Note: the PDK is modified. The flow below ran on ASAP7 with modified .lib files, in which the cells' delays, pin capacitances and power were randomly rescaled. The results are therefore not those of the original ASAP7. The other PDK files (.lef, .gds, wire RC) are unchanged.

File: config.mk
export PLATFORM = asap7
export DESIGN_NAME = circle_points
export DESIGN_NICKNAME = d
export VERILOG_FILES = /design/src/rtl/circle_points.sv
export SDC_FILE = /design/constraint.sdc
export NUM_CORES = 1
export LEC_CHECK = 0
export BUFFER_PORTS_ARGS = -buffer_cell BUFx2_ASAP7_75t_R
export CORE_ASPECT_RATIO = 1.25
export CORE_MARGIN = 2
export CORE_UTILIZATION = 28
export CORNER = TC
export DETAILED_ROUTE_END_ITERATION = 16
export PLACE_DENSITY = 0.53
export SETUP_SLACK_MARGIN = 2.0
export SLEW_MARGIN = 25
export SYNTH_ARGS = -nofsm -noshare
export SYNTH_HDL_FRONTEND = slang
export SYNTH_SLANG_ARGS = --single-unit
export TC_NLDM_LIB_FILES = /design/modified/asap7sc7p5t_AO_RVT_TT_nldm_211120.lib /design/modified/asap7sc7p5t_INVBUF_RVT_TT_nldm_220122.lib /design/modified/asap7sc7p5t_OA_RVT_TT_nldm_211120.lib /design/modified/asap7sc7p5t_SIMPLE_RVT_TT_nldm_211120.lib /design/modified/asap7sc7p5t_SEQ_RVT_TT_nldm_220123.lib
export TNS_END_PERCENT = 5
File: constraint.sdc
# times in ps, capacitances in fF
create_clock -name clk -period 1710 [get_ports clk]
set_input_delay 342 -clock clk [delete_from_list [all_inputs] [get_ports clk]]
set_output_delay 342 -clock clk [all_outputs]
set_load 2 [all_outputs]
File: src/rtl/circle_points.sv
// circle_points: midpoint-circle point generator.
// Streams the 8 octant-mirrored candidates of every midpoint step over a
// valid/ready port, then pulses done. All outputs are registered.
// Optional feature macro: CIRCLE_CLIP_EN. When defined, candidates outside
// 0..255 are dropped. When undefined, every candidate is emitted and
// coordinates wrap modulo 256.
module circle_points (
    input  logic       clk,
    input  logic       rst,
    input  logic       start,
    input  logic [7:0] cx,
    input  logic [7:0] cy,
    input  logic [7:0] r,
    input  logic       out_ready,
    output logic       out_valid,
    output logic [7:0] px,
    output logic [7:0] py,
    output logic       busy,
    output logic       done
);

    typedef enum logic [1:0] {S_IDLE, S_EMIT, S_STEP, S_DONE} state_t;

    state_t            state_q, state_d;
    logic [7:0]        cx_q, cx_d, cy_q, cy_d;
    logic [7:0]        x_q, x_d, y_q, y_d;
    logic signed [10:0] d_q, d_d;
    logic [2:0]        k_q, k_d;
    logic              out_valid_q, out_valid_d;
    logic [7:0]        px_q, px_d, py_q, py_d;
    logic              busy_q, busy_d, done_q, done_d;

    logic              adv;
    logic              step_dec, step_cont;
    logic [8:0]        y_inc, x_dec;
    logic signed [10:0] ys, xs, d_step;
    logic signed [9:0] ccx, ccy, cdx, cdy, cand_x, cand_y;
    logic              clip_c;

    // Midpoint step arithmetic; x may drop to -1 only for r=0, so compare signed.
    always_comb begin
        step_dec  = ~d_q[10];
        y_inc     = {1'b0, y_q} + 9'd1;
        x_dec     = step_dec ? ({1'b0, x_q} - 9'd1) : {1'b0, x_q};
        ys        = $signed({2'b00, y_inc});
        xs        = $signed({{2{x_dec[8]}}, x_dec});
        if (step_dec) begin
            d_step = d_q + ((ys - xs) <<< 1) + 11'sd1;
        end else begin
            d_step = d_q + (ys <<< 1) + 11'sd1;
        end
        step_cont = (xs >= ys);
    end

    // Next-state logic for the FSM and datapath registers.
    always_comb begin
        state_d = state_q;
        cx_d    = cx_q;
        cy_d    = cy_q;
        x_d     = x_q;
        y_d     = y_q;
        d_d     = d_q;
        k_d     = k_q;
`ifdef CIRCLE_CLIP_EN
        adv     = out_ready || !out_valid_q;
`else
        adv     = out_valid_q && out_ready;
`endif
        case (state_q)
            S_IDLE: begin
                if (start) begin
                    cx_d    = cx;
                    cy_d    = cy;
                    x_d     = r;
                    y_d     = 8'd0;
                    d_d     = 11'sd1 - $signed({3'b000, r});
                    k_d     = 3'd0;
                    state_d = S_EMIT;
                end
            end
            S_EMIT: begin
                if (adv) begin
                    k_d = k_q + 3'd1;
                    if (k_q == 3'd7) begin
                        state_d = S_STEP;
                    end
                end
            end
            S_STEP: begin
                y_d     = y_inc[7:0];
                x_d     = x_dec[7:0];
                d_d     = d_step;
                k_d     = 3'd0;
                state_d = step_cont ? S_EMIT : S_DONE;
            end
            S_DONE: begin
                state_d = S_IDLE;
            end
            default: begin
                state_d = S_IDLE;
            end
        endcase
    end

    // Candidate point for the upcoming cycle, formed from next-state values.
    always_comb begin
        ccx    = $signed({2'b00, cx_d});
        ccy    = $signed({2'b00, cy_d});
        cdx    = $signed({2'b00, x_d});
        cdy    = $signed({2'b00, y_d});
        cand_x = ccx + cdx;
        cand_y = ccy + cdy;
        case (k_d)
            3'd1: begin cand_x = ccx + cdy; cand_y = ccy + cdx; end
            3'd2: begin cand_x = ccx - cdy; cand_y = ccy + cdx; end
            3'd3: begin cand_x = ccx - cdx; cand_y = ccy + cdy; end
            3'd4: begin cand_x = ccx - cdx; cand_y = ccy - cdy; end
            3'd5: begin cand_x = ccx - cdy; cand_y = ccy - cdx; end
            3'd6: begin cand_x = ccx + cdy; cand_y = ccy - cdx; end
            3'd7: begin cand_x = ccx + cdx; cand_y = ccy - cdy; end
            default: begin cand_x = ccx + cdx; cand_y = ccy + cdy; end
        endcase
`ifdef CIRCLE_CLIP_EN
        clip_c = (cand_x < 10'sd0) || (cand_x > 10'sd255) ||
                 (cand_y < 10'sd0) || (cand_y > 10'sd255);
`else
        clip_c = 1'b0;
`endif
        out_valid_d = (state_d == S_EMIT) && !clip_c;
        px_d        = out_valid_d ? cand_x[7:0] : px_q;
        py_d        = out_valid_d ? cand_y[7:0] : py_q;
        busy_d      = (state_d != S_IDLE);
        done_d      = (state_d == S_DONE);
    end

    // State and output registers with synchronous reset.
    always_ff @(posedge clk) begin
        if (rst) begin
            state_q     <= S_IDLE;
            cx_q        <= 8'd0;
            cy_q        <= 8'd0;
            x_q         <= 8'd0;
            y_q         <= 8'd0;
            d_q         <= 11'sd0;
            k_q         <= 3'd0;
            out_valid_q <= 1'b0;
            px_q        <= 8'd0;
            py_q        <= 8'd0;
            busy_q      <= 1'b0;
            done_q      <= 1'b0;
        end else begin
            state_q     <= state_d;
            cx_q        <= cx_d;
            cy_q        <= cy_d;
            x_q         <= x_d;
            y_q         <= y_d;
            d_q         <= d_d;
            k_q         <= k_d;
            out_valid_q <= out_valid_d;
            px_q        <= px_d;
            py_q        <= py_d;
            busy_q      <= busy_d;
            done_q      <= done_d;
        end
    end

    assign out_valid = out_valid_q;
    assign px        = px_q;
    assign py        = py_q;
    assign busy      = busy_q;
    assign done      = done_q;

endmodule

File: asap7_excerpts/config.mk
# Excerpt of asap7/config.mk
# The design's config.mk overrides what is set with ?=.
export DONT_USE_CELLS          = *x1p*_ASAP7* *xp*_ASAP7*
export DONT_USE_CELLS          += SDF* ICG*
export PLACE_DENSITY ?= 0.60
export MIN_ROUTING_LAYER       ?= M2
export MIN_CLK_ROUTING_LAYER   ?= M4
export MAX_ROUTING_LAYER       ?= M7
File: asap7_excerpts/tech.lef
# Excerpt of asap7/lef/asap7_tech_1x_201209.lef
LAYER M1
  TYPE ROUTING ;
  DIRECTION VERTICAL ;
  PITCH 0.036 ;
  WIDTH 0.018 ;
END M1
LAYER M2
  TYPE ROUTING ;
  DIRECTION HORIZONTAL ;
  WIDTH 0.018 ;
  PITCH 0.045 0.036 ;
END M2
LAYER M3
  TYPE ROUTING ;
  DIRECTION VERTICAL ;
  PITCH 0.036 ;
  WIDTH 0.018 ;
END M3
LAYER M4
  TYPE ROUTING ;
  DIRECTION HORIZONTAL ;
  PITCH 0.048 ;
  WIDTH 0.024 ;
END M4
LAYER M5
  TYPE ROUTING ;
  DIRECTION VERTICAL ;
  PITCH 0.048 ;
  WIDTH 0.024 ;
END M5
LAYER M6
  TYPE ROUTING ;
  DIRECTION HORIZONTAL ;
  PITCH 0.064 ;
  WIDTH 0.032 ;
END M6
LAYER M7
  TYPE ROUTING ;
  DIRECTION VERTICAL ;
  PITCH 0.064 ;
  WIDTH 0.032 ;
  TYPE ROUTING ;
  DIRECTION VERTICAL ;
END M7
# Excerpt of asap7/lef/asap7sc7p5t_28_R_1x_220121a.lef
SITE asap7sc7p5t
  CLASS CORE ;
  SIZE 0.054 BY 0.270 ;
END asap7sc7p5t
File: asap7_excerpts/setRC.tcl
# Excerpt of asap7/setRC.tcl
# kohm/um and fF/um, for estimates until the routed wires are extracted.
set_layer_rc -layer M2 -resistance 4.62311E-02 -capacitance 1.84542E-01
set_layer_rc -layer M3 -resistance 3.63251E-02 -capacitance 1.53955E-01
set_layer_rc -layer M4 -resistance 2.03083E-02 -capacitance 1.89434E-01
set_layer_rc -layer M5 -resistance 1.93005E-02 -capacitance 1.71593E-01
set_layer_rc -layer M6 -resistance 1.18619E-02 -capacitance 1.76146E-01
set_layer_rc -layer M7 -resistance 1.25311E-02 -capacitance 1.47030E-01
set_wire_rc -signal -resistance 3.23151E-02 -capacitance 1.73323E-01
set_wire_rc -clock -resistance 5.13971E-02 -capacitance 1.44549E-01
File: asap7_excerpts/modified/cells.lib
/* Modified .lib (not the original ASAP7 values) */
/* An excerpt, not the whole library; the values are the modified ones that the flow read. Cells:
   for some kinds of gate, the type with the most total area after synthesis of run 1. Some cells of
   the worst setup path after layout of run 1 are included. Delay tables are given for some arcs of
   that path, cut to the rows and columns near its slews and loads. Of an arc's conditions, only
   those that set its delay on the path are kept. The other tables are samples, cut to their first
   index points. All files have the units and conditions of the first. Other cells, attributes and
   tables are omitted. */
/* /design/modified/asap7sc7p5t_AO_RVT_TT_nldm_211120.lib (modified) */
library (asap7sc7p5t_AO_RVT_TT_nldm_211120) {
  delay_model : table_lookup;
  capacitive_load_unit (1,ff);
  leakage_power_unit : "1pW";
  time_unit : "1ps";
  voltage_unit : "1V";
  nom_voltage : 0.7;
  lu_table_template (delay_template_7x7_x1) {
    variable_1 : input_net_transition;
    variable_2 : total_output_net_capacitance;
  }
  power_lut_template (power_template_7x7_x1) {
    variable_1 : input_transition_time;
    variable_2 : total_output_net_capacitance;
  }
  cell (AO21x1_ASAP7_75t_R) {
    area : 0.08748;
    leakage_power () {
      value : 95.8531;
    }
    pin (Y) {
      direction : output;
      function : "(A1 * A2) + (B)";
      internal_power () {
        related_pin : "B";
        when : "(!A1 * !A2)";
        rise_power (power_template_7x7_x1) {
          index_1 ("5, 10, 20");
          index_2 ("0.72, 1.44");
          values ( \
            "0.0849005, 0.0883058", \
            "0.0814061, 0.0846191", \
            "0.0779822, 0.0806901" \
          );
        }
      }
    }
    pin (A1) {
      direction : input;
      capacitance : 0.695031;
    }
    pin (A2) {
      direction : input;
      capacitance : 0.712525;
    }
    pin (B) {
      direction : input;
      capacitance : 0.713421;
    }
  }
  cell (AOI21x1_ASAP7_75t_R) {
    area : 0.11664;
    pin (Y) {
      direction : output;
      function : "(!A1 * !B) + (!A2 * !B)";
      timing () {
        related_pin : "A2";
        timing_sense : negative_unate;
        timing_type : combinational;
        cell_fall (delay_template_7x7_x1) {
          index_1 ("10, 20, 40");
          index_2 ("1.44, 2.88, 5.76");
          values ( \
            "10.1367, 13.911, 21.386", \
            "12.1589, 16.1077, 23.6058", \
            "15.2693, 19.8678, 27.9692" \
          );
        }
      }
    }
    pin (A1) {
      direction : input;
      capacitance : 1.39065;
    }
    pin (A2) {
      direction : input;
      capacitance : 1.20411;
    }
    pin (B) {
      direction : input;
      capacitance : 1.41796;
    }
  }
}
/* /design/modified/asap7sc7p5t_INVBUF_RVT_TT_nldm_220122.lib (modified) */
library (asap7sc7p5t_INVBUF_RVT_TT_nldm_211120) {
  lu_table_template (delay_template_7x7_x1) {
    variable_1 : input_net_transition;
    variable_2 : total_output_net_capacitance;
  }
  cell (BUFx2_ASAP7_75t_R) {
    area : 0.0729;
    leakage_power () {
      value : 85.9484;
    }
    pin (Y) {
      direction : output;
      function : "A";
      timing () {
        related_pin : "A";
        timing_sense : positive_unate;
        timing_type : combinational;
        cell_rise (delay_template_7x7_x1) {
          index_1 ("5, 10");
          index_2 ("2.88, 5.76, 11.52, 23.04");
          values ( \
            "28.0777, 36.3619, 52.2215, 83.5329", \
            "30.4459, 38.8818, 54.6471, 85.9239" \
          );
        }
      }
    }
    pin (A) {
      direction : input;
      capacitance : 0.662506;
    }
  }
  cell (INVx1_ASAP7_75t_R) {
    area : 0.04374;
    leakage_power () {
      value : 32.7416;
    }
    pin (Y) {
      direction : output;
      function : "!A";
      timing () {
        related_pin : "A";
        timing_sense : negative_unate;
        timing_type : combinational;
        cell_fall (delay_template_7x7_x1) {
          index_1 ("20, 40, 80");
          index_2 ("0.72, 1.44, 2.88, 5.76, 11.52");
          values ( \
            "11.4199, 15.113, 20.7939, 31.2976, 52.4309", \
            "14.994, 20.1395, 27.779, 39.6054, 60.6301", \
            "19.614, 26.8012, 37.5122, 53.271, 76.8809" \
          );
        }
      }
    }
    pin (A) {
      direction : input;
      capacitance : 0.576533;
    }
  }
}
/* /design/modified/asap7sc7p5t_OA_RVT_TT_nldm_211120.lib (modified) */
library (asap7sc7p5t_OA_RVT_TT_nldm_211120) {
  lu_table_template (delay_template_7x7_x1) {
    variable_1 : input_net_transition;
    variable_2 : total_output_net_capacitance;
  }
  cell (OA211x2_ASAP7_75t_R) {
    area : 0.11664;
    leakage_power () {
      value : 158.446;
    }
    pin (Y) {
      direction : output;
      function : "(A1 * B * C) + (A2 * B * C)";
    }
    pin (A1) {
      direction : input;
      capacitance : 0.497854;
    }
    pin (A2) {
      direction : input;
      capacitance : 0.527246;
    }
    pin (B) {
      direction : input;
      capacitance : 0.401688;
    }
    pin (C) {
      direction : input;
      capacitance : 0.412543;
    }
  }
  cell (OA21x2_ASAP7_75t_R) {
    area : 0.10206;
    pin (Y) {
      direction : output;
      function : "(A1 * B) + (A2 * B)";
      timing () {
        related_pin : "B";
        timing_sense : positive_unate;
        timing_type : combinational;
        when : "(A1 * !A2)";
        cell_fall (delay_template_7x7_x1) {
          index_1 ("160, 320");
          index_2 ("2.88, 5.76");
          values ( \
            "50.8796, 56.6174", \
            "66.6325, 72.9666" \
          );
        }
      }
    }
    pin (A1) {
      direction : input;
      capacitance : 0.565778;
    }
    pin (A2) {
      direction : input;
      capacitance : 0.596589;
    }
    pin (B) {
      direction : input;
      capacitance : 0.584107;
    }
  }
}
/* /design/modified/asap7sc7p5t_SIMPLE_RVT_TT_nldm_211120.lib (modified) */
library (asap7sc7p5t_SIMPLE_RVT_TT_nldm_211120) {
  lu_table_template (delay_template_7x7_x1) {
    variable_1 : input_net_transition;
    variable_2 : total_output_net_capacitance;
  }
  power_lut_template (power_template_7x7_x1) {
    variable_1 : input_transition_time;
    variable_2 : total_output_net_capacitance;
  }
  cell (AND2x2_ASAP7_75t_R) {
    area : 0.08748;
    leakage_power () {
      value : 85.378;
    }
    pin (Y) {
      direction : output;
      function : "(A * B)";
      timing () {
        related_pin : "A";
        timing_sense : positive_unate;
        timing_type : combinational;
        cell_rise (delay_template_7x7_x1) {
          index_1 ("5, 10, 20");
          index_2 ("1.44, 2.88, 5.76");
          values ( \
            "15.8935, 18.8242, 23.9161", \
            "16.8842, 19.8061, 24.9176", \
            "18.7724, 21.6893, 26.7878" \
          );
        }
      }
    }
    pin (A) {
      direction : input;
      capacitance : 0.492993;
    }
    pin (B) {
      direction : input;
      capacitance : 0.536848;
    }
  }
  cell (MAJx2_ASAP7_75t_R) {
    area : 0.13122;
    leakage_power () {
      value : 114.052;
    }
    pin (Y) {
      direction : output;
      function : "(A * B) + (A * C) + (B * C)";
      timing () {
        related_pin : "C";
        timing_sense : positive_unate;
        timing_type : combinational;
        when : "(!A * B)";
        cell_fall (delay_template_7x7_x1) {
          index_1 ("5, 10, 20, 40");
          index_2 ("1.44, 2.88");
          values ( \
            "36.0465, 40.7698", \
            "38.2074, 42.9365", \
            "42.0361, 46.7664", \
            "48.973, 53.6882" \
          );
        }
      }
    }
    pin (A) {
      direction : input;
      capacitance : 0.73507;
    }
    pin (B) {
      direction : input;
      capacitance : 1.38708;
    }
    pin (C) {
      direction : input;
      capacitance : 1.17958;
    }
  }
  cell (NAND2x1_ASAP7_75t_R) {
    area : 0.08748;
    leakage_power () {
      value : 47.4425;
    }
    pin (Y) {
      direction : output;
      function : "(!A) + (!B)";
      timing () {
        related_pin : "B";
        timing_sense : negative_unate;
        timing_type : combinational;
        cell_rise (delay_template_7x7_x1) {
          index_1 ("10, 20, 40, 80");
          index_2 ("5.76, 11.52, 23.04");
          values ( \
            "32.7337, 57.1291, 105.721", \
            "36.5409, 61.0829, 109.642", \
            "44.7433, 69.1239, 117.991", \
            "59.7943, 84.9461, 133.354" \
          );
        }
      }
    }
    pin (A) {
      direction : input;
      capacitance : 1.27734;
    }
    pin (B) {
      direction : input;
      capacitance : 1.27753;
    }
  }
  cell (NOR2x1_ASAP7_75t_R) {
    area : 0.08748;
    leakage_power () {
      value : 44.3139;
    }
    pin (Y) {
      direction : output;
      function : "(!A * !B)";
      timing () {
        related_pin : "A";
        timing_sense : negative_unate;
        timing_type : combinational;
        cell_rise (delay_template_7x7_x1) {
          index_1 ("5, 10, 20");
          index_2 ("0.72, 1.44, 2.88");
          values ( \
            "7.88173, 10.2644, 14.9582", \
            "9.15863, 11.5601, 16.2783", \
            "11.186, 13.8582, 18.6017" \
          );
        }
      }
    }
    pin (A) {
      direction : input;
      capacitance : 1.00136;
    }
    pin (B) {
      direction : input;
      capacitance : 1.01718;
    }
  }
  cell (OR3x1_ASAP7_75t_R) {
    area : 0.08748;
    leakage_power () {
      value : 54.3326;
    }
    pin (Y) {
      direction : output;
      function : "(A) + (B) + (C)";
      timing () {
        related_pin : "A";
        timing_sense : positive_unate;
        timing_type : combinational;
        cell_rise (delay_template_7x7_x1) {
          index_1 ("5, 10");
          index_2 ("0.72, 1.44, 2.88");
          values ( \
            "15.6995, 19.3107, 26.1732", \
            "17.6769, 21.2812, 28.1546" \
          );
        }
      }
    }
    pin (A) {
      direction : input;
      capacitance : 0.656575;
    }
    pin (B) {
      direction : input;
      capacitance : 0.613899;
    }
    pin (C) {
      direction : input;
      capacitance : 0.614216;
    }
  }
  cell (XNOR2x2_ASAP7_75t_R) {
    area : 0.16038;
    leakage_power () {
      value : 215.249;
    }
    pin (Y) {
      direction : output;
      function : "(A * B) + (!A * !B)";
      timing () {
        related_pin : "A";
        timing_sense : negative_unate;
        timing_type : combinational;
        when : "!B";
        cell_rise (delay_template_7x7_x1) {
          index_1 ("10, 20");
          index_2 ("1.44, 2.88");
          values ( \
            "40.2671, 44.6683", \
            "43.637, 48.0336" \
          );
        }
      }
      internal_power () {
        related_pin : "B";
        when : "!A";
        rise_power (power_template_7x7_x1) {
          index_1 ("5, 10");
          index_2 ("1.44, 2.88");
          values ( \
            "0.528866, 0.537331", \
            "0.524591, 0.532705" \
          );
        }
      }
    }
    pin (A) {
      direction : input;
      capacitance : 1.01156;
    }
    pin (B) {
      direction : input;
      capacitance : 0.977962;
    }
  }
}
/* /design/modified/asap7sc7p5t_SEQ_RVT_TT_nldm_220123.lib (modified) */
library (asap7sc7p5t_SEQ_RVT_TT_nldm_220123) {
  lu_table_template (delay_template_7x7) {
    variable_1 : input_net_transition;
    variable_2 : total_output_net_capacitance;
  }
  power_lut_template (passive_power_template_7x1) {
    variable_1 : input_transition_time;
  }
  cell (DFFHQNx1_ASAP7_75t_R) {
    area : 0.2916;
    leakage_power () {
      value : 234.332;
    }
    pin (QN) {
      direction : output;
      function : "IQN";
      timing () {
        related_pin : "CLK";
        timing_sense : non_unate;
        timing_type : rising_edge;
        cell_rise (delay_template_7x7) {
          index_1 ("5, 10, 20");
          index_2 ("0.72, 1.44");
          values ( \
            "40.3216, 44.5123", \
            "41.8057, 46.0011", \
            "44.6079, 48.8045" \
          );
        }
      }
    }
    pin (CLK) {
      direction : input;
      capacitance : 0.446252;
      internal_power () {
        when : "(!D * !QN)";
        fall_power (passive_power_template_7x1) {
          index_1 ("5, 10");
          values ( \
            "0.487761, 0.484844" \
          );
        }
      }
    }
    pin (D) {
      direction : input;
      capacitance : 0.525293;
    }
    ff (IQN,IQNN) {
      clocked_on : "CLK";
      next_state : "!D";
    }
  }
}
Results with the modified .lib:
* Word-level counts from Yosys, hierarchy flattened
Cells that the tools add are included.
** Storage, ports and cells
- Register bits after elaboration :: 67
- Logic and storage cells :: 77
** Cells by class
- Add/sub/neg operators :: 17
- Order comparisons :: 1
- Equal/unequal tests :: 14
- Muxes and demuxes :: 22
- Reduce and logical (&&, ||, !) cells :: 11
** Operators with widths (number)
- 8-bit two-way mux :: 6
- 8-bit case mux with 3 select lines :: 2
- 8-bit adder :: 4
- 8-bit case mux with 2 select lines :: 2
- 8-bit subtractor :: 4
- 11-bit adder :: 2
- 11-bit by 2-bit adder with 11-bit output (second input constant) :: 2
- 11-bit two-way mux :: 2
- 11-bit case mux with 2 select lines :: 1
- 3-bit == test (second input constant) :: 5
- 2-bit OR reduction :: 6
- 9-bit by 10-bit >= comparator with 1-bit output :: 1
- 10-bit by 9-bit subtractor with 10-bit output :: 1
- 8-bit by 1-bit adder with 9-bit output (second input constant) :: 1
- 9-bit two-way mux :: 1
- 3-bit case mux with 3 select lines :: 1
- 1-bit by 8-bit subtractor with 9-bit output (first input constant) :: 1
- 8-bit by 1-bit subtractor with 9-bit output (second input constant) :: 1
- 2-bit two-way mux :: 4
- 2-bit case mux with 4 select lines :: 1
- 2-bit == test (second input constant) :: 3
- 3-bit by 2-bit == test with 1-bit output (second input constant) :: 2
- 3-bit two-way mux :: 2
- 2-bit by 1-bit == test with 1-bit output (second input constant) :: 2
- other kinds (7) :: 8

* Depth between registers and ports, before layout
Gate-level depths: netlist of run 1.
- Depth after elaboration :: 7
- Gate-level depth with buffers :: 21
- Depth with buffers taken out :: 20

* Worst setup path after synthesis of run 1
OpenSTA, ideal clock, no wires.
- Path kind :: input to register
- Start point :: in out_ready
- End point :: reg py_q[6] (netlist: py[6])
- Library setup time :: 17.3 ps
- Arrival :: 916.0 ps
- Required time :: 1692.7 ps
- Slack :: 776.7 ps
- Stages :: 16
- Path buffers :: 2
- Cells stage by stage :: INVx1 OR4x1 OR4x1 NAND2x1 BUFx2 BUFx2 OA211x2 OA21x2 AO211x2 INVx1 FAx1 INVx1 MAJx2 MAJx2 XNOR2x2 OA211x2
** On the way
- Word-level cells in the longest chain between the ends :: 6
** Ends and longest elaborated chain
- from (decl) :: line 14 : input logic out_ready,
- 1-bit logical AND * :: line 67 : adv = out_valid_q && out_ready;
- 3-bit two-way mux :: line 82 : if (adv) begin
- 3-bit case mux with 3 select lines :: line 69 : case (state_q)
- 3-bit by 2-bit == test with 1-bit output (tied with other cells) :: line 113 : case (k_d)
- 2-bit OR reduction (no line)
- 8-bit case mux with 3 select lines :: line 113
- to (signal assigned) :: line 161 : py_q <= py_d;
- to (decl) :: line 30 : logic [7:0] px_q, px_d, py_q, py_d;
Mark *: on every way between the ends. The rest lies on a longest branch, timed or not.
A chain may end at the register's enable or synchronous reset.

* Worst setup path after layout of run 1
- Start point :: in start
- End point :: reg py_q[6] (netlist: py[6])
** On the way
- Word-level cells in the longest chain between the ends :: 5
** Ends and longest elaborated chain
- from (decl) :: line 10 : input logic start,
- branches (longest 5 deep; another with 8-bit adder)
Several ways; the timed one is not identified.

* Use of the excerpt's cells after synthesis of run 1
** Instances and area
- DFFHQNx1 :: number 67, area 19.537 sq um
- XNOR2x2 :: number 61, area 9.783 sq um
- AO21x1 :: number 64, area 5.599 sq um
- AND2x2 :: number 56, area 4.899 sq um
- NOR2x1 :: number 48, area 4.199 sq um
- NAND2x1 :: number 47, area 4.112 sq um
- MAJx2 :: number 27, area 3.543 sq um
- OA211x2 :: number 30, area 3.499 sq um
- BUFx2 :: number 46, area 3.353 sq um
- INVx1 :: number 76, area 3.324 sq um
- OA21x2 :: number 23, area 2.347 sq um
- AOI21x1 :: number 20, area 2.333 sq um
- OR3x1 :: number 21, area 1.837 sq um
- other types (29) :: number 236, area 32.878 sq um
- total :: number 822, area 101.244 sq um

* Cell delays on the worst setup path of the routed design of run 1
Extracted parasitics: loads include the wires, and delays are computed at the effective capacitance, not at the whole load.
** Start of the path
- Path kind :: input to register
- Arrival at the input port :: 342.0 ps
** Arcs
- BUFx2 :: arc A to Y, transitions rise to rise, wire delay to the input 0.1 ps, input slew 0.4 ps, load 8.19 fF, arc delay 39.9 ps
- INVx1 :: arc A to Y, transitions rise to fall, wire delay to the input 0.9 ps, input slew 57.1 ps, load 3.79 fF, arc delay 36.1 ps
- AO21x1 :: arc A2 to Y, transitions fall to fall, wire delay to the input 0.2 ps, input slew 43.9 ps, load 25.93 fF, arc delay 99.2 ps
- OA21x2 :: arc B to Y, transitions fall to fall, wire delay to the input 4.6 ps, input slew 176.7 ps, load 4.82 fF, arc delay 56.3 ps
- NAND2x1 :: arc B to Y, transitions fall to rise, wire delay to the input 0.2 ps, input slew 24.9 ps, load 14.98 fF, arc delay 76.6 ps
- AO22x1 :: arc A2 to Y, transitions rise to rise, wire delay to the input 0.7 ps, input slew 155.8 ps, load 0.82 fF, arc delay 45.4 ps
- AO221x1 :: arc B1 to Y, transitions rise to rise, wire delay to the input 0.1 ps, input slew 15.3 ps, load 4.15 fF, arc delay 37.7 ps
- MAJx2 :: arc B to Y, transitions rise to rise, wire delay to the input 0.4 ps, input slew 41.7 ps, load 3.66 fF, arc delay 53.8 ps
- AOI21x1 :: arc A2 to Y, transitions rise to fall, wire delay to the input 0.3 ps, input slew 30.8 ps, load 2.77 fF, arc delay 17.6 ps
- FAx1 :: arc CI to CON, transitions fall to rise, wire delay to the input 0.4 ps, input slew 23.1 ps, load 1.77 fF, arc delay 43.4 ps
- INVx1 :: arc A to Y, transitions rise to fall, wire delay to the input 0.1 ps, input slew 69.2 ps, load 0.80 fF, arc delay 19.1 ps
- MAJx2 :: arc A to Y, transitions fall to fall, wire delay to the input 0.1 ps, input slew 21.9 ps, load 1.40 fF, arc delay 41.1 ps
- MAJx2 :: arc C to Y, transitions fall to fall, wire delay to the input 0.2 ps, input slew 16.7 ps, load 1.06 fF, arc delay 39.5 ps
- XNOR2x2 :: arc A to Y, transitions fall to rise, wire delay to the input 0.0 ps, input slew 14.4 ps, load 0.57 fF, arc delay 39.1 ps
- OA211x2 :: arc A2 to Y, transitions rise to rise, wire delay to the input 0.0 ps, input slew 11.7 ps, load 0.57 fF, arc delay 24.5 ps
** At the end point
- Arrival :: 1019.6 ps
- Required time :: 1791.2 ps
- Slack :: 771.6 ps

Results with the modified .lib:
==> results of run 1 <==
[cells in the final DEF, fill, tap and decap left out, types with 8 or more instances in the layout]
master,count
NAND2x1_ASAP7_75t_R,47
OA211x2_ASAP7_75t_R,30
OR4x1_ASAP7_75t_R,9
AO22x1_ASAP7_75t_R,9
AOI22x1_ASAP7_75t_R,8
AND3x1_ASAP7_75t_R,23
OA22x2_ASAP7_75t_R,8
FAx1_ASAP7_75t_R,12
NOR2x1_ASAP7_75t_R,48
OAI21x1_ASAP7_75t_R,12
BUFx4_ASAP7_75t_R,9
AOI21x1_ASAP7_75t_R,20
MAJx2_ASAP7_75t_R,27
AO32x1_ASAP7_75t_R,12
OR3x1_ASAP7_75t_R,21
OA21x2_ASAP7_75t_R,23
OAI22x1_ASAP7_75t_R,10
AND2x2_ASAP7_75t_R,56
AO21x1_ASAP7_75t_R,64
AO211x2_ASAP7_75t_R,9
XNOR2x2_ASAP7_75t_R,61
BUFx2_ASAP7_75t_R,46
AND4x1_ASAP7_75t_R,15
OR2x2_ASAP7_75t_R,19
DFFHQNx1_ASAP7_75t_R,67
INVx1_ASAP7_75t_R,76
XOR2x2_ASAP7_75t_R,13
AO221x1_ASAP7_75t_R,24
[through the flow]
stage / power (uW) / worst slack, ps / std cells / utilization, %
final: 164.0 / 771.6 / 995 / 30.19
after global routing: 170.7 / 765.7 / 995 / 30.19
after CTS: 165.1 / 782.8 / 995 / 30.19
after detailed placement: 134.6 / 679.1 / 979 / 29.70
after global placement: 134.6 / 681.3 / 979 / 29.70
after floorplan: 124.8 / 776.7 / 822 / -
[worst min-delay path by stage]
stage | end | slack, ps | depth (start not counted)
2_1_floorplan | cy_q[6] | 55 | 2
3_3_place_gp | cy_q[6] | 57 | 2
3_5_place_dp | cy_q[6] | 56 | 2
4_1_cts | cy_q[6] | 56 | 2
5_1_grt | cy_q[6] | 59 | 2
6_report | cy_q[6] | 56 | 2
[worst min-delay path: stages, from the launching register on]
cell	delay, ps
DFFHQNx1_ASAP7_75t_R	46
AO21x1_ASAP7_75t_R	19
NOR2x1_ASAP7_75t_R	7
[registers in the layout, summed over array words and instances (netlist names)]
name	flops
busy	1
cx_q	8
cy_q	8
d_q	11
done	1
k_q	3
out_valid	1
px	8
py	8
state_q	2
x_q	8
y_q	8
[power by group through the flow]
stage               Sequential, uW  Clock [uW]  Combinational, uW
detailed placement            49.4           0               85.3
finish                        47.6        31.4               84.9
CTS                           47.6        31.9               85.5
global route                  47.9        33.8               89.0
global placement              49.4           0               85.2
floorplan                     48.3           0               76.5
[kinds of logic after synthesis]
family / after synthesis / share of synthesized area, %
XOR/XNOR: 76 / 12.07
AND/OR/NAND/NOR: 260 / 23.92
flip-flops: 67 / 19.30
buffers and inverters: 128 / 7.287
AO/OA/AOI/OAI: 252 / 31.51
adder cells (fa/ha/maj): 39 / 5.919
[metal layers]
layer	wire (um)	share of wire, %	track usage, %	vias to the layer above
M7	0	0	0	-
M6	0	0	0	0
M5	51	2.1	1.315	0
M4	171	6.9	1.255	39
M3	1292	52	12.01	317
M2	950	39	11.86	4205
M1	-	-	-	2929
[final cells by class]
class                   count  area (um^2)  share of cell area, %
clock inverters             7       0.8311                 0.7734
repair buffers             53        3.966                  3.691
clock buffers               9       0.9185                 0.8548
multi-input cells         627        74.33                  69.17
well taps                 156        4.549                  4.233
inverters                  76        3.324                  3.094
flip-flops and latches     67        19.54                  18.18
==> run_summary.xml, run 1 <==
<?xml version="1.0" encoding="UTF-8"?>
<metrics>
  <group name="synth">
    <metric name="proportion_of_synthesized_chip_area_in_sequential_cells" unit="%">19.30</metric>
    <metric name="post_synth_num_cell_types" unit="">42</metric>
    <metric name="postSynth.asyncResetShare" unit="%">0</metric>
    <metric name="dominantRegCellSynth" unit="">DFFHQNx1_ASAP7_75t_R</metric>
    <metric name="synth_seq_cells" unit="">67</metric>
    <metric name="yosys.cell_count.top_type" unit="">INVx1_ASAP7_75t_R</metric>
    <metric name="postSynthAreaPerCell" unit="um^2">0.1232</metric>
    <metric name="synth_top_cells_by_area" unit="">DFFHQNx1_ASAP7_75t_R, XNOR2x2_ASAP7_75t_R, AO21x1_ASAP7_75t_R</metric>
    <metric name="synth_largest_type_area_fraction" unit="%">19.30</metric>
    <metric name="mappedNetlistNets" unit="">862</metric>
    <metric name="yosys.area.top_type" unit="">DFFHQNx1_ASAP7_75t_R</metric>
    <metric name="synthesis.area" unit="um^2">101.2</metric>
    <metric name="synth_cells" unit="">822</metric>
    <metric name="yosys_warnings" unit="">1</metric>
    <metric name="synth_commonest_cells" unit="">INVx1_ASAP7_75t_R, DFFHQNx1_ASAP7_75t_R, AO21x1_ASAP7_75t_R, XNOR2x2_ASAP7_75t_R, AND2x2_ASAP7_75t_R</metric>
  </group>
  <group name="setup_path">
    <metric name="critical_path.cell_chain" unit="">BUFx2 -&gt; INVx1 -&gt; AO21x1 -&gt; OA21x2 -&gt; NAND2x1 -&gt; AO22x1 -&gt; AO221x1 -&gt; MAJx2 -&gt; AOI21x1 -&gt; FAx1 -&gt; INVx1 -&gt; MAJx2 -&gt; MAJx2 -&gt; XNOR2x2 -&gt; OA211x2</metric>
    <metric name="max_stage_delay" unit="ps">99</metric>
    <metric name="worst_path_dominant_cell_family" unit="">compound AO/OA/AOI/OAI gates</metric>
    <metric name="reg2reg_depth" unit="">15</metric>
    <metric name="worst_setup_path_start_kind" unit="">primary input</metric>
    <metric name="r2r_setup_slack" unit="ps">811</metric>
    <metric name="destination_of_the_critical_timing_path" unit="">py[6]</metric>
    <metric name="cp.required" unit="ps">1791</metric>
    <metric name="setup.worst_path.start" unit="">start</metric>
    <metric name="timing.critical_path.buf_inv" unit="">3</metric>
    <metric name="kind_of_critical_path" unit="">primary input to register</metric>
    <metric name="critPathMostFrequentCell" unit="">MAJx2_ASAP7_75t_R</metric>
    <metric name="critPathMaxFanout" unit="">23</metric>
    <metric name="worstPathArrival" unit="ps">1020</metric>
    <metric name="critical_path_cell_count" unit="">15</metric>
    <metric name="worst_r2r_startpoint" unit="">state_q[0]</metric>
    <metric name="critPathSlowestCell" unit="">AO21x1_ASAP7_75t_R</metric>
    <metric name="timing.rr.end" unit="">py[6]</metric>
    <metric name="critical_path.endpoint_type" unit="">register</metric>
  </group>
  <group name="route">
    <metric name="wirelength_per_cell" unit="um">2.477</metric>
    <metric name="antenna_left" unit="">0</metric>
    <metric name="drcViolationCount" unit="">0</metric>
    <metric name="drt_iter0_drc" unit="">204</metric>
    <metric name="drt_pass1_iterations" unit="">4</metric>
    <metric name="routed_via_density" unit="">7.528</metric>
    <metric name="wl" unit="um">2465</metric>
    <metric name="via_count" unit="">7490</metric>
  </group>
  <group name="power">
    <metric name="peakVddDrop" unit="V">0.0003344</metric>
    <metric name="leakagePower" unit="uW">0.07085</metric>
    <metric name="pwr_density_cell" unit="nW/um^2">1526</metric>
    <metric name="combPwrFrac" unit="%">51.8</metric>
    <metric name="share_seq_of_total_power" unit="%">29.0</metric>
    <metric name="sw_frac_of_total" unit="%">40.31</metric>
    <metric name="power_dissipated_by_switching_net_loads" unit="uW">66.10</metric>
    <metric name="intPower" unit="uW">97.80</metric>
    <metric name="power.share.clock" unit="%">19.2</metric>
  </group>
  <group name="clocking">
    <metric name="cts_buffers" unit="">9</metric>
    <metric name="max-clock-path-buffers" unit="">2</metric>
    <metric name="cts_hold_buf" unit="">0</metric>
    <metric name="total_number_of_h_tree_levels" unit="">3</metric>
    <metric name="cts.repair.resized" unit="">0</metric>
    <metric name="tritoncts_clock_tree" unit="">built</metric>
    <metric name="cts_root_buffer" unit="">BUFx4_ASAP7_75t_R</metric>
    <metric name="clkSinkCount" unit="">67</metric>
    <metric name="clkSlewWorstSetupHoldPaths" unit="ps">32</metric>
    <metric name="post_cts.repair.setup_buffers" unit="">0</metric>
    <metric name="clkLatencyLatePin" unit="ps">98</metric>
  </group>
  <group name="cells_and_area">
    <metric name="antenna_cells" unit="">0</metric>
    <metric name="fill_cells" unit="">1659</metric>
    <metric name="stdcell_area" unit="um^2">107.5</metric>
    <metric name="finish.net_count" unit="">874</metric>
    <metric name="area_delta_synth_final" unit="%">6.135</metric>
    <metric name="drive_gt1_share" unit="%">39.57</metric>
  </group>
  <group name="floorplanning">
    <metric name="core-area" unit="um^2">356.0</metric>
    <metric name="num_rows" unit="">78</metric>
    <metric name="ios" unit="">47</metric>
    <metric name="design.die.area" unit="um^2">530.6</metric>
    <metric name="fp.dieW" unit="um">21.01</metric>
    <metric name="initial_utilization" unit="%">28.44</metric>
    <metric name="die_height" unit="um">25.26</metric>
  </group>
  <group name="sta">
    <metric name="setup-tns-final" unit="ps">0</metric>
    <metric name="hold-worst-slack" unit="ps">55.76</metric>
    <metric name="final.setup_skew" unit="ps">7.852</metric>
    <metric name="maxSlewViolCount" unit="">0</metric>
    <metric name="max_slew_margin" unit="%">29.79</metric>
    <metric name="timing_hold_violations_final" unit="">0</metric>
    <metric name="timing.final.crit_period" unit="ps">938.4</metric>
    <metric name="setup_violations" unit="">0</metric>
    <metric name="worst_pin_slew" unit="ps">224.7</metric>
    <metric name="fin_crit_sh" unit="%">54.88</metric>
    <metric name="rsz0062_at_grt" unit="">false</metric>
    <metric name="max_clock_freq" unit="MHz">1066</metric>
  </group>
  <group name="placement">
    <metric name="gp_routability_congestion" unit="">0.5701</metric>
    <metric name="postPlaceCellArea" unit="um^2">105.7</metric>
    <metric name="place_hpwl" unit="um">1911</metric>
    <metric name="place.port_buffers" unit="">46</metric>
  </group>
  <group name="global_route">
    <metric name="grt_pass1_vias" unit="">6738</metric>
    <metric name="grt_first_pass_wirelength" unit="um">3683</metric>
    <metric name="track_usage" unit="%">5.500</metric>
    <metric name="global_route.overflow_total" unit="">0</metric>
    <metric name="grt_start_max_net_pins" unit="">36</metric>
  </group>
  <group name="min_path">
    <metric name="min_from" unit="">cy_q[6]</metric>
    <metric name="holdCritPathClass" unit="">register to register</metric>
  </group>
  <group name="run_status">
    <metric name="status" unit="">finished, final reports clean</metric>
  </group>
  <group name="flow_run">
    <metric name="max_cap_violations" unit="">0</metric>
  </group>
</metrics>
Note: power is estimated with default switching activity, not from simulation.
==> inputs of run 2 (changes only) <==
--- a/config.mk
+++ b/config.mk
@@ -11,7 +11,7 @@
 export CORE_UTILIZATION = 28
 export CORNER = TC
 export DETAILED_ROUTE_END_ITERATION = 16
-export PLACE_DENSITY = 0.53
+export PLACE_DENSITY = 0.55
 export SETUP_SLACK_MARGIN = 2.0
 export SLEW_MARGIN = 25
 export SYNTH_ARGS = -nofsm -noshare
==> constraint.sdc (replaced) <==
# times in ps, capacitances in fF
create_clock -name clk -period 755 [get_ports clk]
set_input_delay 151 -clock clk [delete_from_list [all_inputs] [get_ports clk]]
set_output_delay 151 -clock clk [all_outputs]
set_load 2 [all_outputs]
Results with the modified .lib:
==> run_summary.xml, run 2 (same netlist as run 1, synthesis figures left out) <==
<?xml version="1.0" encoding="UTF-8"?>
<metrics>
  <group name="sta">
    <metric name="max_slew_margin" unit="%">49.72</metric>
    <metric name="timing.final.crit_period" unit="ps">757.9</metric>
    <metric name="worst_pin_slew" unit="ps">160.9</metric>
    <metric name="setup-tns-final" unit="ps">-2.901</metric>
    <metric name="final.setup_skew" unit="ps">7.469</metric>
    <metric name="rsz0062_at_grt" unit="">true</metric>
    <metric name="final_critical_path_setup_slack" unit="ps">-2.901</metric>
    <metric name="setup_violations" unit="">1</metric>
    <metric name="max_clock_freq" unit="MHz">1319</metric>
    <metric name="maxSlewViolCount" unit="">0</metric>
    <metric name="fin_crit_sh" unit="%">100.4</metric>
    <metric name="timing_hold_violations_final" unit="">0</metric>
  </group>
  <group name="clocking">
    <metric name="cts_buffers" unit="">9</metric>
    <metric name="clkLatencyLatePin" unit="ps">96</metric>
    <metric name="clkSinkCount" unit="">67</metric>
    <metric name="cts_hold_buf" unit="">0</metric>
    <metric name="tritoncts_clock_tree" unit="">built</metric>
    <metric name="max-clock-path-buffers" unit="">2</metric>
    <metric name="total_number_of_h_tree_levels" unit="">3</metric>
    <metric name="clkSlewWorstSetupHoldPaths" unit="ps">35</metric>
    <metric name="cts_root_buffer" unit="">BUFx4_ASAP7_75t_R</metric>
  </group>
  <group name="global_route">
    <metric name="top_usage_layer" unit="">M2</metric>
    <metric name="track_usage" unit="%">5.513</metric>
    <metric name="grt_pass1_vias" unit="">6855</metric>
    <metric name="grt_first_pass_wirelength" unit="um">3718</metric>
    <metric name="gr-usage-m4" unit="%">0.9747</metric>
    <metric name="grt_start_max_net_pins" unit="">26</metric>
    <metric name="global_route.overflow_total" unit="">0</metric>
    <metric name="groute.layer.m2.usage" unit="%">12.44</metric>
    <metric name="grt_util_m3" unit="%">11.59</metric>
  </group>
  <group name="placement">
    <metric name="place_hpwl" unit="um">1941</metric>
    <metric name="place.port_buffers" unit="">46</metric>
    <metric name="dp_slack" unit="ps">-11.06</metric>
    <metric name="gp_routability_congestion" unit="">0.5707</metric>
  </group>
  <group name="cells_and_area">
    <metric name="drive_gt1_share" unit="%">42.39</metric>
    <metric name="final_common_cell" unit="">INVx1_ASAP7_75t_R</metric>
    <metric name="antenna_cells" unit="">0</metric>
    <metric name="largest_reg_flops" unit="">11</metric>
    <metric name="finish.net_count" unit="">915</metric>
    <metric name="largest-register" unit="">d_q</metric>
    <metric name="area_delta_synth_final" unit="%">9.864</metric>
    <metric name="most-common-layout-cells" unit="">INVx1_ASAP7_75t_R, DFFHQNx1_ASAP7_75t_R, AO21x1_ASAP7_75t_R, XNOR2x2_ASAP7_75t_R, AND2x2_ASAP7_75t_R</metric>
  </group>
  <group name="min_path">
    <metric name="holdCritPathClass" unit="">register to register</metric>
  </group>
  <group name="floorplanning">
    <metric name="initial_utilization" unit="%">28.44</metric>
    <metric name="num_rows" unit="">78</metric>
    <metric name="core-area" unit="um^2">356.0</metric>
    <metric name="die_height" unit="um">25.26</metric>
    <metric name="design.die.area" unit="um^2">530.6</metric>
    <metric name="ios" unit="">47</metric>
    <metric name="fp.dieW" unit="um">21.01</metric>
  </group>
  <group name="run_status">
    <metric name="status" unit="">complete, but fails checks</metric>
    <metric name="violations" unit="">negative setup slack</metric>
  </group>
  <group name="setup_path">
    <metric name="critical_path.endpoint_type" unit="">register</metric>
    <metric name="r2r_setup_slack" unit="ps">-3</metric>
    <metric name="worstPathArrival" unit="ps">841</metric>
    <metric name="critPathMaxFanout" unit="">4</metric>
    <metric name="worst_setup_path_start_kind" unit="">register</metric>
    <metric name="cp.required" unit="ps">838</metric>
    <metric name="kind_of_critical_path" unit="">register to register</metric>
  </group>
  <group name="power">
    <metric name="final_total_pwr" unit="uW">381.1</metric>
    <metric name="power.share.clock" unit="%">19.0</metric>
    <metric name="leakagePower" unit="uW">0.07544</metric>
    <metric name="peakVddDrop" unit="V">0.0008787</metric>
    <metric name="share_seq_of_total_power" unit="%">28.2</metric>
    <metric name="power_dissipated_by_switching_net_loads" unit="uW">150.5</metric>
    <metric name="combPwrFrac" unit="%">52.8</metric>
    <metric name="intPower" unit="uW">230.5</metric>
    <metric name="sw_frac_of_total" unit="%">39.50</metric>
    <metric name="pwr_density_cell" unit="nW/um^2">3426</metric>
  </group>
  <group name="route">
    <metric name="drcViolationCount" unit="">0</metric>
    <metric name="drt_pass1_iterations" unit="">4</metric>
    <metric name="wl" unit="um">2484</metric>
    <metric name="antenna_left" unit="">0</metric>
    <metric name="wirelength_per_cell" unit="um">2.398</metric>
    <metric name="routed_via_density" unit="">7.430</metric>
    <metric name="via_count" unit="">7697</metric>
    <metric name="drt_iter0_drc" unit="">161</metric>
  </group>
  <group name="flow_run">
    <metric name="max_cap_violations" unit="">0</metric>
  </group>
</metrics>
## run 2: changes by cell type in the layout (fill, tap and decap cells not counted), sizes merged
cell | previous run | this run
BUF | 62 | 105
CKINVDC | 1 | 0
INV | 82 | 81
## run 2: path summary, 6_finish.rpt
| path | from | end | cells past startpoint |
|---|---|---|---|
| max | d_q[10] | d_q[9] | 20 |
| min | cy_q[6] | cy_q[6] | 2 |
| min reg2reg | cy_q[6] | cy_q[6] | 2 |
| max reg2reg | d_q[10] | d_q[9] | 20 |
## run 2: what timing repair did
| action | in CTS | in global routing |
|---|---|---|
| pin swaps | 3 | 2 |
| resized for setup | 0 | 1 |
| setup buffers | 3 | 0 |
| endpoints found under the hold margin | 0 | 0 |
| endpoints found under the setup margin | 1 | 3 |
## run 2: through the flow
stage          instances  hold slack (ps)  cell area (um^2)  utilization (%)
4_1_cts             1036            57.11             111.2            31.24
6_report            1036            56.46             111.2            31.25
3_3_place_gp        1017            57.44             109.4            30.73
2_1_floorplan        822            54.91             101.4                -
5_1_grt             1036            58.54             111.2            31.25
3_5_place_dp        1017            57.87             109.4            30.73
## run 2: metal layers
layer  up-vias  share of wire (%)  wire, um
M4          36                6.5       161
M7           -                  0         0
M6           0                  0         0
M1        3012                  -         -
M3         330                 50      1245
M2        4319                 40      1004
M5           0                2.9        72
## run 2: power by group through the flow
stage / Combinational, uW / Clock [uW] / Sequential (uW)
final: 201 / 72.6 / 107
after global routing: 210 / 77.1 / 108
after CTS: 202 / 74.1 / 107
after detailed placement: 200 / 0 / 111
after global placement: 200 / 0 / 111
after floorplan: 173 / 0 / 110
## run 2: critical path: stages (launching register included)
cell and delay, ps:
DFFHQNx1_ASAP7_75t_R 65, XNOR2x2_ASAP7_75t_R 57, AND2x2_ASAP7_75t_R 20, FAx1_ASAP7_75t_R 27, INVx1_ASAP7_75t_R 31, FAx1_ASAP7_75t_R 47
INVx1_ASAP7_75t_R 19, MAJx2_ASAP7_75t_R 40, MAJx2_ASAP7_75t_R 46, OA21x2_ASAP7_75t_R 28, OR2x2_ASAP7_75t_R 27, AO221x1_ASAP7_75t_R 35
FAx1_ASAP7_75t_R 104, INVx1_ASAP7_75t_R 41, AND2x2_ASAP7_75t_R 23, AO21x1_ASAP7_75t_R 15, AO221x1_ASAP7_75t_R 26, NAND2x1_ASAP7_75t_R 12
XNOR2x2_ASAP7_75t_R 41, AND3x1_ASAP7_75t_R 21, OR3x1_ASAP7_75t_R 19
## run 2: cell type report
type                       instances  area (um^2)
fill                            1699        244.7
multi-input combinational        627        74.39
sequential                        67        19.54
timing repair buffer              94        7.844
tap                              156        4.549
inverter                          76        3.339
clock buffer                      11        1.152
clock inverter                     5       0.4228
==> inputs of run 3 (changes only) <==
--- a/config.mk
+++ b/config.mk
@@ -10,8 +10,9 @@
 export CORE_MARGIN = 2
 export CORE_UTILIZATION = 28
 export CORNER = TC
+export CTS_CLUSTER_DIAMETER = 20
 export DETAILED_ROUTE_END_ITERATION = 16
-export PLACE_DENSITY = 0.55
+export RECOVER_POWER = 25
 export SETUP_SLACK_MARGIN = 2.0
 export SLEW_MARGIN = 25
 export SYNTH_ARGS = -nofsm -noshare
Results with the modified .lib:
==> run_summary.xml, run 3 (same netlist as run 1, synthesis figures left out) <==
<?xml version="1.0" encoding="UTF-8"?>
<metrics>
  <group name="run_status">
    <metric name="status" unit="">complete, but fails checks</metric>
    <metric name="violations" unit="">negative setup slack</metric>
  </group>
  <group name="sta">
    <metric name="max_clock_freq" unit="MHz">1322</metric>
    <metric name="timing.final.crit_period" unit="ps">756.4</metric>
    <metric name="fin_crit_sh" unit="%">100.2</metric>
    <metric name="maxSlewViolCount" unit="">0</metric>
    <metric name="timing_hold_violations_final" unit="">0</metric>
    <metric name="setup_violations" unit="">1</metric>
    <metric name="rsz0062_at_grt" unit="">true</metric>
    <metric name="final_critical_path_setup_slack" unit="ps">-1.388</metric>
    <metric name="final.setup_skew" unit="ps">9.173</metric>
    <metric name="max_slew_margin" unit="%">30.52</metric>
    <metric name="worst_pin_slew" unit="ps">222.3</metric>
  </group>
  <group name="cells_and_area">
    <metric name="layout.cells.non_filler" unit="">1033</metric>
    <metric name="antenna_cells" unit="">0</metric>
    <metric name="area_delta_synth_final" unit="%">9.663</metric>
    <metric name="drive_gt1_share" unit="%">42.30</metric>
    <metric name="final_common_cell" unit="">INVx1_ASAP7_75t_R</metric>
    <metric name="finish.net_count" unit="">912</metric>
    <metric name="most-common-layout-cells" unit="">INVx1_ASAP7_75t_R, DFFHQNx1_ASAP7_75t_R, AO21x1_ASAP7_75t_R, XNOR2x2_ASAP7_75t_R, AND2x2_ASAP7_75t_R</metric>
    <metric name="final_core_utilization" unit="%">31.19</metric>
    <metric name="largest_reg_flops" unit="">11</metric>
    <metric name="largest-register" unit="">d_q</metric>
  </group>
  <group name="setup_path">
    <metric name="worstPathArrival" unit="ps">841</metric>
    <metric name="critical_path.cell_chain" unit="">XNOR2x2 -&gt; AND2x2 -&gt; FAx1 -&gt; INVx1 -&gt; FAx1 -&gt; INVx1 -&gt; MAJx2 -&gt; MAJx2 -&gt; OA21x2 -&gt; OR2x2 -&gt; AO221x1 -&gt; FAx1 -&gt; INVx1 -&gt; AND2x2 -&gt; AO21x1 -&gt; AO221x1 -&gt; NAND2x1 -&gt; XNOR2x2 -&gt; AND3x1 -&gt; OR3x1</metric>
    <metric name="cp.required" unit="ps">840</metric>
    <metric name="kind_of_critical_path" unit="">register to register</metric>
    <metric name="critical_path.endpoint_type" unit="">register</metric>
    <metric name="critPathSlowestCell" unit="">FAx1_ASAP7_75t_R</metric>
    <metric name="critPathMaxFanout" unit="">5</metric>
    <metric name="max_stage_delay" unit="ps">105</metric>
    <metric name="worst_setup_path_start_kind" unit="">register</metric>
  </group>
  <group name="placement">
    <metric name="place_hpwl" unit="um">1901</metric>
    <metric name="gp_routability_congestion" unit="">0.5729</metric>
    <metric name="dp_slack" unit="ps">-11.51</metric>
    <metric name="place.port_buffers" unit="">46</metric>
    <metric name="placed_insts" unit="">1016</metric>
  </group>
  <group name="clocking">
    <metric name="clkSlewWorstSetupHoldPaths" unit="ps">34</metric>
    <metric name="clkLatencyLatePin" unit="ps">97</metric>
    <metric name="max-clock-path-buffers" unit="">2</metric>
    <metric name="tritoncts_clock_tree" unit="">built</metric>
    <metric name="clkSinkCount" unit="">67</metric>
    <metric name="cts_root_buffer" unit="">BUFx4_ASAP7_75t_R</metric>
    <metric name="cts_buffers" unit="">9</metric>
    <metric name="cts_hold_buf" unit="">0</metric>
    <metric name="total_number_of_h_tree_levels" unit="">3</metric>
  </group>
  <group name="power">
    <metric name="combPwrFrac" unit="%">52.7</metric>
    <metric name="peakVddDrop" unit="V">0.0009184</metric>
    <metric name="intPower" unit="uW">229.3</metric>
    <metric name="pwr_density_cell" unit="nW/um^2">3436</metric>
    <metric name="share_seq_of_total_power" unit="%">28.1</metric>
    <metric name="final_total_pwr" unit="uW">381.4</metric>
    <metric name="leakagePower" unit="uW">0.07481</metric>
    <metric name="power.share.clock" unit="%">19.2</metric>
    <metric name="sw_frac_of_total" unit="%">39.87</metric>
    <metric name="power_dissipated_by_switching_net_loads" unit="uW">152.1</metric>
  </group>
  <group name="floorplanning">
    <metric name="die_height" unit="um">25.26</metric>
    <metric name="fp.dieW" unit="um">21.01</metric>
    <metric name="design.die.area" unit="um^2">530.6</metric>
    <metric name="num_rows" unit="">78</metric>
    <metric name="initial_utilization" unit="%">28.44</metric>
    <metric name="ios" unit="">47</metric>
    <metric name="core-area" unit="um^2">356.0</metric>
  </group>
  <group name="min_path">
    <metric name="holdCritPathClass" unit="">register to register</metric>
  </group>
  <group name="global_route">
    <metric name="grt_first_pass_wirelength" unit="um">3681</metric>
    <metric name="track_usage" unit="%">5.398</metric>
    <metric name="global_route.overflow_total" unit="">0</metric>
    <metric name="grt_pass1_vias" unit="">6857</metric>
    <metric name="grt_start_max_net_pins" unit="">34</metric>
  </group>
  <group name="route">
    <metric name="drcViolationCount" unit="">0</metric>
    <metric name="antenna_left" unit="">0</metric>
    <metric name="drt_iter0_drc" unit="">197</metric>
    <metric name="drt_pass1_iterations" unit="">4</metric>
    <metric name="via_count" unit="">7752</metric>
    <metric name="wirelength_per_cell" unit="um">2.351</metric>
    <metric name="routed_via_density" unit="">7.504</metric>
    <metric name="wl" unit="um">2429</metric>
  </group>
  <group name="flow_run">
    <metric name="max_cap_violations" unit="">0</metric>
  </group>
</metrics>
-- run 3: cell count changes in the layout (fill, tap and decap cells not counted), moves of 2 or more --
cell | before | now
BUFx2_ASAP7_75t_R | 46 | 50
BUFx3_ASAP7_75t_R | 43 | 38
BUFx6f_ASAP7_75t_R | 5 | 3
INVx5_ASAP7_75t_R | 3 | 1
-- run 3: worst max-delay path: cells and delay by family (launching register included) --
kind            cells  cell delay [ps]
compound gates      4              103
xor+xnor            2               99
fa+ha+maj           5              266
buf+inv             3               91
flops               1               64
simple gates        6              122
-- run 3: layout make-up --
| class | instances | area (um^2) |
|---|---|---|
| multi-input cells | 627 | 74.39 |
| flip-flops and latches | 67 | 19.54 |
| clock inverters | 6 | 0.7727 |
| repair buffers | 91 | 7.407 |
| clock buffers | 10 | 1.035 |
| well taps | 156 | 4.549 |
| fillers | 1639 | 244.9 |
| inverters | 76 | 3.339 |
-- run 3: final timing paths --
path | depth (start not counted) | to | slack, ps | start
max | 20 | d_q[9] | -1 | d_q[10]
min | 2 | cy_q[6] | 57 | cy_q[6]
max reg2reg | 20 | d_q[9] | -1 | d_q[10]
min reg2reg | 2 | cy_q[6] | 57 | cy_q[6]
-- run 3: power groups by stage --
stage | logic (uW) | registers (uW) | clock network (uW)
after floorplan | 173 | 110 | 0
after global placement | 200 | 111 | 0
after detailed placement | 201 | 111 | 0
after CTS | 202 | 107 | 74.8
after global routing | 210 | 108 | 78.4
final | 201 | 107 | 73.4
-- run 3: metal layers --
layer,GRT usage (%),up-vias,wire length [um]
M1,-,3006,-
M2,12.31,4327,949
M3,11.23,387,1214
M4,1.196,32,206
M5,1.330,0,58
M6,0,0,0
M7,0,-,0
-- run 3: timing repair --
item	CTS	global route
endpoints found under the setup margin	1	5
setup buffers	1	0
pin swaps	3	4
gates resized for setup	0	1
-- run 3: metrics by stage --
stage	cell area [um^2]	hold WS, ps	TNS (ps)
after floorplan	101.4	54.91	-10.90
after global placement	109.3	56.99	-0.2189
after detailed placement	109.3	57.34	-11.51
after CTS	111.2	56.49	-7.576
after global routing	111.0	59.82	-46.39
final	111.0	56.76	-1.388
